`config.mk`:
```
export PLATFORM = ihp-sg13g2
export DESIGN_NAME = bitselect
export DESIGN_NICKNAME = d
export VERILOG_FILES = /design/src/rtl/bitselect_pkg.sv /design/src/rtl/bitselect_launch.sv /design/src/rtl/bitselect.sv
export SDC_FILE = /design/constraint.sdc
export NUM_CORES = 1
export LEC_CHECK = 0
export BUFFER_PORTS_ARGS = -buffer_cell sg13g2_buf_2
export CORE_UTILIZATION = 50
export CTS_BUF_LIST = sg13g2_buf_4
export CTS_CLUSTER_SIZE = 5
export DETAILED_ROUTE_END_ITERATION = 16
export GPL_ROUTABILITY_DRIVEN = 0
export PLACE_DENSITY = 0.74
export SYNTH_ARGS = -nofsm -noshare
export SYNTH_HDL_FRONTEND = slang
export SYNTH_HIERARCHICAL = 1
export SYNTH_SLANG_ARGS = --single-unit
```
`constraint.sdc`:
```
create_clock -name clk -period 3 [get_ports clk]
set_clock_uncertainty 0.2 [all_clocks]
set_input_delay 0.3 -clock clk [delete_from_list [all_inputs] [get_ports clk]]
set_output_delay 0.3 -clock clk [all_outputs]
set_load 0.01 [all_outputs]
```
`src/rtl/bitselect_pkg.sv`:
```
// Shared constants and types for the bitselect select unit.
package bitselect_pkg;

    localparam int unsigned WORD_W = 32;
    localparam int unsigned IDX_W  = $clog2(WORD_W);

    localparam logic signed [WORD_W-1:0] NOT_FOUND = -32'sd1;

    typedef enum logic [1:0] {IDLE, SCAN, DONE} bitselect_state_t;

    typedef logic [IDX_W-1:0] idx_t;
    // One extra bit so the running count can reach WORD_W.
    typedef logic [IDX_W:0]   cnt_t;

    localparam idx_t IDX_LAST = idx_t'(WORD_W - 1);

    function automatic logic rank_out_of_range(logic [WORD_W-1:0] rank);
        return (rank == '0) || (rank > WORD_W);
    endfunction

    function automatic logic signed [WORD_W-1:0] idx_to_pos(idx_t idx);
        return {{(WORD_W - IDX_W){1'b0}}, idx};
    endfunction

endpackage

```
`src/rtl/bitselect_launch.sv`:
```
// Rising-edge detector on a level start request; one-cycle launch pulse.
module bitselect_launch (
    input  logic clk,
    input  logic rst,
    input  logic start,
    output logic launch
);

    logic startfollow;

    always_ff @(posedge clk or negedge rst) begin
        if (!rst) begin
            startfollow <= 1'b0;
        end else begin
            startfollow <= start;
        end
    end

    assign launch = start && !startfollow;

endmodule

```
`src/rtl/bitselect.sv`:
```
// Iterative select: index of the k-th set bit (LSB first), one bit per cycle.
// BITSELECT_EARLY_EXIT_EN: finish on the hit edge instead of always after 32 bits.
module bitselect
    import bitselect_pkg::*;
(
    input  logic                     clk,
    input  logic                     rst,
    input  logic                     start,
    input  logic [WORD_W-1:0]        in,
    input  logic [WORD_W-1:0]        k,
    output logic                     finish,
    output logic signed [WORD_W-1:0] position
);

    logic launch;

    bitselect_launch u_launch (
        .clk    (clk),
        .rst    (rst),
        .start  (start),
        .launch (launch)
    );

    bitselect_state_t          state_q, state_d;
    idx_t                      i_q, i_d;
    cnt_t                      cnt_q, cnt_d;
    logic [WORD_W-1:0]         in_q, in_d;
    logic [WORD_W-1:0]         k_q, k_d;
    logic                      finish_q, finish_d;
    logic signed [WORD_W-1:0]  position_q, position_d;
    logic                      hit;

`ifndef BITSELECT_EARLY_EXIT_EN
    // Constant-time mode keeps the first hit aside until the scan ends.
    logic found_q, found_d;
    idx_t found_idx_q, found_idx_d;
`endif

    assign hit = in_q[i_q] && ((32'(cnt_q) + 32'd1) == k_q);

    always_comb begin
        state_d    = state_q;
        i_d        = i_q;
        cnt_d      = cnt_q;
        in_d       = in_q;
        k_d        = k_q;
        finish_d   = finish_q;
        position_d = position_q;
`ifndef BITSELECT_EARLY_EXIT_EN
        found_d     = found_q;
        found_idx_d = found_idx_q;
`endif
        if (launch) begin
            in_d     = in;
            k_d      = k;
            i_d      = '0;
            cnt_d    = '0;
            finish_d = 1'b0;
            state_d  = SCAN;
`ifndef BITSELECT_EARLY_EXIT_EN
            found_d  = 1'b0;
`endif
        end else if (state_q == SCAN) begin
`ifdef BITSELECT_EARLY_EXIT_EN
            if (rank_out_of_range(k_q)) begin
                position_d = NOT_FOUND;
                finish_d   = 1'b1;
                state_d    = DONE;
            end else if (hit) begin
                position_d = idx_to_pos(i_q);
                finish_d   = 1'b1;
                state_d    = DONE;
            end else begin
                cnt_d = cnt_q + cnt_t'(in_q[i_q]);
                i_d   = i_q + idx_t'(1);
                if (i_q == IDX_LAST) begin
                    position_d = NOT_FOUND;
                    finish_d   = 1'b1;
                    state_d    = DONE;
                end
            end
`else
            if (hit && !found_q) begin
                found_d     = 1'b1;
                found_idx_d = i_q;
            end
            cnt_d = cnt_q + cnt_t'(in_q[i_q]);
            i_d   = i_q + idx_t'(1);
            if (i_q == IDX_LAST) begin
                if (found_q) begin
                    position_d = idx_to_pos(found_idx_q);
                end else if (hit) begin
                    position_d = idx_to_pos(i_q);
                end else begin
                    position_d = NOT_FOUND;
                end
                finish_d = 1'b1;
                state_d  = DONE;
            end
`endif
        end
    end

    always_ff @(posedge clk or negedge rst) begin
        if (!rst) begin
            state_q    <= IDLE;
            i_q        <= '0;
            cnt_q      <= '0;
            in_q       <= '0;
            k_q        <= '0;
            finish_q   <= 1'b0;
            position_q <= '0;
        end else begin
            state_q    <= state_d;
            i_q        <= i_d;
            cnt_q      <= cnt_d;
            in_q       <= in_d;
            k_q        <= k_d;
            finish_q   <= finish_d;
            position_q <= position_d;
        end
    end

`ifndef BITSELECT_EARLY_EXIT_EN
    always_ff @(posedge clk or negedge rst) begin
        if (!rst) begin
            found_q     <= 1'b0;
            found_idx_q <= '0;
        end else begin
            found_q     <= found_d;
            found_idx_q <= found_idx_d;
        end
    end
`endif

    assign finish   = finish_q;
    assign position = position_q;

endmodule

```
==> results.cfg, run 1 <==
[drt]
wl_um = 14000
drcViolationCount = 0
wl_per_cell_um = 26.9
first_iter_violations = 156
ant_nets = 0
via_count = 3001
via_per_inst = 5.77
first_pass_iters = 4

[clocking]
cts_setup_buffers = 0
cts_buffer_depth = 2
cts_tree = built
clkTransAtPathRegs_ns = 0.05
numCtsBuffers = 17
clk-insertion-delay-late_ns = 0.29
cts_sinks = 90
cts-htree-levels = 4
cts_root_buf = buf_4
cts_resized = 0

[power]
ir_worst_vdd_v = 0.00406
p_leak_uw = 0.403
power.density_nw_per_um2 = 301

[global_route]
grt_pass1_vias = 3157
grt_max_degree = 17
grt_use_total = 0.0733
antenna_found_initial = 0
grt_pass1_wl_um = 21400
gr-total-overflow = 0

[synthesis]
synth_nets = 409
netlist_area_um2 = 7690
yosysWarnings = 4
synth_top_area_cell = dfrbpq_1
synth_top_area_frac = 0.573
synthFlopType = dfrbpq_1
ys_top_cells_by_area = dfrbpq_1 (57%), mux2_1 (18%), mux4_1 (3.5%)
syn_area_per_cell_um2 = 22.5
ys_ff_latch = 90
ys_types = 30
ys_seq_area_frac = 0.573
synth_cells = 342

[floorplanning]
n_tap_cell = 0
die_h_um = 159
die-width_um = 159
initial_core_util = 0.516
dieArea_um2 = 25300
io_pins = 100
num_rows = 32
core_um2 = 14900

[hold_path]
holdCritPathClass = in2async

[run_status]
violations = fanout limit
status = finished, violations left

[setup_path]
critPathLaunch = i_q[2]
r2r_start = i_q[2]
startpoint_type = flip-flop
path_class = reg2reg
required_ns = 2.96
r2r_cells = 8
cp_max_fo = 7
arrival_ns = 1.95
worstSetupEndpointType = flip-flop

[timing]
period_minus_slack_ns = 1.99
rsz0062_at_grt = no
slew_headroom = 0.854
fin_crit_sh = 0.662
worstMarginPinSlew_ns = 0.367
drv_slew = 0
fmax_ghz = 0.503
hold_viol_final = 0
setup_viol_count_final = 0
setup_tns_ns = 0
drv_fanout = 1

[final_layout]
final_cell_mix = buf_2 (99), dfrbpq_1 (90), mux2_1 (76)
final_cell_count_no_fill = 520
layout-drive-gt1-share = 0.237
final_nets = 583
area_growth_pct = 25.9
layout_commonest_cell = buf_2
n_antenna_cell = 0

[place]
dp_hpwl_um = 10100
place.port_buffers = 99
place_inst = 433

[flow_run]
cap_violations = 0
==> cells in the mapped netlist (all sizes together), types with 7 or more instances <==
cell type	number
inv	10
nand3	8
mux4	7
a21oi	7
o21ai	22
buf	44
nand2	10
nor2	22
dfrbpq	90
mux2	78
nor2b	10
==> area by class of cell <==
class / instances / area [um2]
sequential: 90 / 4410
timing repair buffer: 199 / 2200
inverter: 10 / 56.2
clock inverter: 6 / 32.7
clock buffer: 17 / 247
multi-input combinational: 198 / 2740
fill: 703 / 5230
==> final timing paths <==
| kind | to | slack (ns) |
|---|---|---|
| min | k_q[10] | 0.04 |
| min reg2reg | position[4] | 0.10 |
| max | found_idx_q[1] | 1.01 |
| max in group asynchronous | k_q[14] | 1.75 |
| min in group clk | k_q[24] | 0.05 |
| max reg2reg | found_idx_q[1] | 1.01 |
==> where the power goes <==
group | total [uW] | internal, uW | switching [uW]
Clock | 473 | 213 | 260
Sequential | 1890 | 1810 | 81.4
Combinational | 553 | 342 | 211
Total | 2910 | 2360 | 552
==> logic make-up (layout without fill, tap and decap cells) <==
family	count (synthesis)	count (layout)	share of synthesized area
multiplexers	85	85	0.219
AO/OA/AOI/OAI	30	30	0.0363
flip-flops	90	90	0.573
AND/OR/NAND/NOR	74	74	0.0835
XOR/XNOR	9	9	0.0170
buffers and inverters	54	232	0.0712
==> through the flow <==
step	total power, uW	utilization	cell area, um2	hold slack, ns	worst slack, ns
detailed placement	2400	0.560	8360	0.0896	1.04
CTS	2900	0.627	9360	0.000179	1.01
finish	2910	0.649	9690	0.0382	1.01
floorplan	2350	-	7690	0.0744	1.39
global route	3030	0.649	9690	0.00687	0.865
global placement	2380	0.560	8360	0.0863	1.11
==> registers in the layout, indices dropped and copies added (netlist names) <==
register	cells
i_q	5
position	6
found_idx_q	5
k_q	32
state_q	2
found_q	1
u_launch/startfollow	1
in_q	32
cnt_q	6
==> critical path: stages (launching register included) <==
cell      delay [ns]
dfrbpq_1        0.27
buf_1           0.25
mux4_1          0.22
mux2_1          0.10
mux2_1          0.11
nand3_1         0.15
nand2_2         0.12
nand3_1         0.26
mux2_1          0.19
==> layer usage <==
metal   wire length [um]  vias to the layer above  global-route usage
Metal3              5700                       60               0.108
Metal2              7940                     1348               0.196
Metal4               349                        0                   0
Metal5                 0                        -                   0
Metal1                 -                     1593                   -
==> repair_timing <==
item,CTS,global route
hold endpoints to repair,44,20
endpoints found under the setup margin,0,0
hold buffers,44,20
Power figures use the tool's default switching activity.
==> run 2: changes to the inputs <==
- ABC_AREA: not set -> 1
- PLACE_DENSITY: 0.74 -> 0.77
- clock period: 3 -> 1.7 ns (I/O delays scaled with it)
==> results.cfg, run 2 <==
[clocking]
numCtsBuffers = 17
cts_buffer_depth = 2
cts-htree-levels = 4
clkTransAtPathRegs_ns = 0.05
cts_setup_buffers = 0
cts_sinks = 90
cts_root_buf = buf_4
cts_tree = built
clk-insertion-delay-late_ns = 0.28

[final_layout]
final_cell_mix = buf_2 (108), nand2_1 (102), dfrbpq_1 (87)
multi_input_area_um2 = 2760
n_antenna_cell = 0
layout-drive-gt1-share = 0.210
final_util = 0.675
seqCellArea_um2 = 4410
top_regs = in_q (32), k_q (32)
area_growth_pct = 29.7
nFillCells = 687
final_cell_count_no_fill = 691
final_nets = 754
layout_commonest_cell = buf_2

[floorplanning]
die-width_um = 160
n_tap_cell = 0
dieArea_um2 = 25700
num_rows = 32
die_h_um = 160
initial_core_util = 0.520
core_um2 = 15100
io_pins = 100

[power]
power.density_nw_per_um2 = 481
p_leak_uw = 0.388
ir_worst_vdd_v = 0.00572

[synthesis]
netlist_top_cells_count = nand2_1 (103), dfrbpq_1 (90), inv_1 (58)
yosysMostFrequentCell = nand2_1
ys_types = 27
synth_nets = 559
synth_top_area_cell = dfrbpq_1
ys_ff_latch = 90
yosysWarnings = 4
synth_cells = 492
synthFlopType = dfrbpq_1
syn_area_per_cell_um2 = 16.0
netlist_area_um2 = 7860
ys_top_cells_by_area = dfrbpq_1 (56%), nand2_1 (9.5%), o21ai_1 (6.5%)
synth_top_area_frac = 0.561
ys_seq_area_frac = 0.561

[setup_path]
worstSetupEndpointType = flip-flop
path_class = reg2reg
cp_max_fo = 6
arrival_ns = 1.55
startpoint_type = flip-flop
required_ns = 1.67

[flow_run]
cap_violations = 0

[drt]
metal2_length_um = 8440
ant_nets = 0
metal3_wirelength_um = 6340
first_iter_violations = 203
via_per_inst = 5.57
first_pass_iters = 4
via_count = 3848
wl_metal4_um = 742
drcViolationCount = 0
wl_um = 15500
wl_per_cell_um = 22.5

[run_status]
status = finished, violations left
violations = fanout limit

[global_route]
gr-total-overflow = 0
antenna_found_initial = 0
grt_use_total = 0.0836
grt_max_degree = 17
grt_pass1_wl_um = 24900
grt_pass1_vias = 3955

[timing]
drv_slew = 0
period_minus_slack_ns = 1.58
setup_tns_ns = 0
worstMarginPinSlew_ns = 0.236
slew_headroom = 0.906
fin_crit_sh = 0.928
fmax_ghz = 0.634
hold_viol_final = 0
setup_viol_count_final = 0
drv_fanout = 1

[hold_path]
holdCritPathClass = reg2reg

[place]
dp_hpwl_um = 11000
place_inst = 602
place.port_buffers = 99
run 2: changes by cell type after synthesis, sizes merged, moves of 2 or more:
cell / change
nand2: +95
mux2: -53
inv: +52
o21ai: +34
nand3: +30
nor2: +13
mux4: -7
nor4: -6
xnor2: -4
and2: -3
xor2: -3
a21oi: +2
nand4: +2
nor2b: -2
run 2: metal layers:
| metal | part of all wire | global-route usage | vias to the layer above |
|---|---|---|---|
| Metal4 | 0.048 | 0.00741 | 2 |
| Metal5 | 0.00039 | 0 | - |
| Metal1 | - | - | 2016 |
| Metal3 | 0.41 | 0.121 | 103 |
| Metal2 | 0.54 | 0.219 | 1727 |
run 2: worst max-delay path, cell delays in order (launching register included):
cell	delay (ns)
dfrbpq_2	0.22
nand3_1	0.17
buf_1	0.13
a21oi_1	0.11
nand2b_1	0.10
nand2_1	0.07
nor2_2	0.10
nand4_1	0.11
buf_1	0.14
nor2_1	0.07
nor2_1	0.05
run 2: logic make-up after synthesis:
logic type	Yosys count	share of synthesized area
simple gates	201	0.206
compound gates	69	0.0813
flops	90	0.561
buf+inv	105	0.0903
mux	25	0.0577
xor+xnor	2	0.00370
run 2: per-stage QoR:
| step | instance area, um2 | total power, uW | setup slack (ns) | hold slack, ns |
|---|---|---|---|---|
| after floorplan | 7860 | 3750 | 0.206 | 0.00223 |
| after global placement | 8800 | 3940 | 0.133 | 0.0735 |
| after detailed placement | 8800 | 3970 | 0.0570 | 0.0739 |
| after CTS | 10200 | 4890 | 0.0342 | 0.0976 |
| after global routing | 10200 | 5100 | -0.0320 | 0.113 |
| final | 10200 | 4900 | 0.123 | 0.0927 |
run 2: worst paths after layout:
path	from	cells after the start	endpoint	slack, ns
setup / recovery	cnt_q[1]	10	found_idx_q[1]	0.12
hold / removal	position[1]	2	position[1]	0.09
setup reg to reg	cnt_q[1]	10	found_idx_q[1]	0.12
hold reg to reg	position[1]	2	position[1]	0.09
max in group asynchronous	rst	4	position[4]	0.53
min in group asynchronous	rst	2	in_q[24]	0.27
run 2: final cells by class:
| class | count | share of cell area |
|---|---|---|
| flip-flops and latches | 90 | 0.433 |
| repair buffers | 219 | 0.235 |
| inverters | 62 | 0.0342 |
| clock inverters | 6 | 0.00321 |
| multi-input cells | 297 | 0.270 |
| clock buffers | 17 | 0.0242 |
run 2: repair_timing:
item | 4_1_cts | 5_1_grt
hold buffers | 66 | 0
endpoints found under the hold margin | 66 | 0
resized for setup | 0 | 12
setup endpoints to repair | 0 | 16
run 2: power by group:
part           total, uW  internal [uW]  switching (uW)
combinational        817            399             418
sequential          3250           3150            99.9
clock                834            376             458
==> run 3: changes to the inputs <==
- CAP_MARGIN: not set -> 30
- CORE_MARGIN: not set -> 18
- PLACE_DENSITY: 0.77 -> 0.73
- clock period: 1.7 -> 1.73 ns (I/O delays scaled with it)
==> results.cfg, run 3 (synthesized netlist as in run 2, its figures left out) <==
[run_status]
status = finished, violations left
violations = fanout limit

[drt]
wl_per_cell_um = 23.0
wl_um = 16100
ant_nets = 0
drcViolationCount = 0
first_pass_iters = 4
via_count = 3836
first_iter_violations = 244
via_per_inst = 5.50

[place]
place_inst = 600
dp_hpwl_um = 11100
place.port_buffers = 99
place_area_um2 = 8790

[final_layout]
final_cell_count_no_fill = 698
multi_input_area_um2 = 2740
nFillCells = 701
final_area_um2 = 10200
final_cell_mix = buf_2 (110), nand2_1 (103), dfrbpq_1 (86)
seqCellArea_um2 = 4420
layout_commonest_cell = buf_2
top_regs = in_q (32), k_q (32)
final_nets = 761
layout-drive-gt1-share = 0.209
area_growth_pct = 30.3
n_antenna_cell = 0

[timing]
drv_fanout = 1
fmax_ghz = 0.626
slew_headroom = 0.908
setup_viol_count_final = 0
hold_viol_final = 0
holdWs_ns = 0.0982
period_minus_slack_ns = 1.60
drv_slew = 0
fin_crit_sh = 0.923
worstMarginPinSlew_ns = 0.232

[power]
p_leak_uw = 0.379
ir_worst_vdd_v = 0.00740
fin_total_pwr_uw = 4820
power.density_nw_per_um2 = 471

[flow_run]
cap_violations = 0

[global_route]
antenna_found_initial = 0
grt_pass1_wl_um = 25000
grt_max_degree = 17
grt_use_total = 0.0845
gr-total-overflow = 0
grt_pass1_vias = 3905

[setup_path]
arrival_ns = 1.57
path_class = reg2reg
required_ns = 1.70
startpoint_type = flip-flop
r2r_start = cnt_q[1]
critPathLaunch = cnt_q[1]
cp_max_fo = 7
worstSetupEndpointType = flip-flop

[clocking]
clkTransAtPathRegs_ns = 0.05
cts_buffer_depth = 2
cts_sinks = 90
numCtsBuffers = 17
cts_tree = built
clk-insertion-delay-late_ns = 0.29
cts_root_buf = buf_4
cts-htree-levels = 4

[floorplanning]
die-width_um = 161
n_tap_cell = 0
dieArea_um2 = 26000
die_h_um = 161
initial_core_util = 0.520
num_rows = 32
io_pins = 100
core_um2 = 15100

[hold_path]
hold_start = in_q[21]
holdCritPathClass = reg2reg
==> run 3: metal layers <==
metal,vias up,GRT usage,wire [um]
Metal1,2032,-,-
Metal3,95,0.122,6510
Metal2,1709,0.228,8930
Metal4,0,0.000526,605
Metal5,-,0,0
==> run 3: cell type report <==
type	count	share of cell area
Clock buffer	17	0.0241
Multi-Input combinational cell	297	0.268
Inverter	62	0.0340
Timing Repair Buffer	226	0.240
Sequential cell	90	0.431
Clock inverter	6	0.00319
==> run 3: what timing repair did <==
action,4_1_cts,5_1_grt
pin swaps,1,3
setup buffers,2,7
setup endpoints to repair,4,12
hold endpoints to repair,67,0
resized for setup,0,7
hold buffers,66,0
==> run 3: per-stage QoR <==
| step | TNS (ns) | worst slack, ns | utilization |
|---|---|---|---|
| after floorplan | 0 | 0.236 | - |
| after global placement | 0 | 0.113 | 0.583 |
| after detailed placement | 0 | 0.00816 | 0.583 |
| after CTS | 0 | 0.0271 | 0.674 |
| after global routing | -0.0524 | -0.0185 | 0.678 |
| final | 0 | 0.133 | 0.678 |
==> run 3: where the power goes <==
| group | internal [uW] | switching, uW | total (uW) |
|---|---|---|---|
| combinational | 394 | 416 | 809 |
| clock | 369 | 447 | 816 |
| sequential | 3100 | 92.9 | 3190 |
| total | 3860 | 955 | 4820 |
==> run 3: worst paths after layout <==
kind	cells past startpoint	to	slack, ns
max in group asynchronous	4	in_q[15]	0.55
worst min-delay path	2	in_q[21]	0.1
worst max-delay path	10	found_idx_q[1]	0.13
min in group asynchronous	2	in_q[0]	0.26
worst max register to register	10	found_idx_q[1]	0.13
worst min register to register	2	in_q[21]	0.1
==> run 3: worst max-delay path, stage by stage, from the launching register on <==
cell      delay [ns]
dfrbpq_2        0.21
nand3_1         0.18
nor2_2          0.17
a22oi_1         0.11
nor3_2          0.11
nand2_2         0.07
nor2_2          0.08
nand4_1         0.13
buf_4           0.12
nor2_1          0.06
nor2_1          0.05
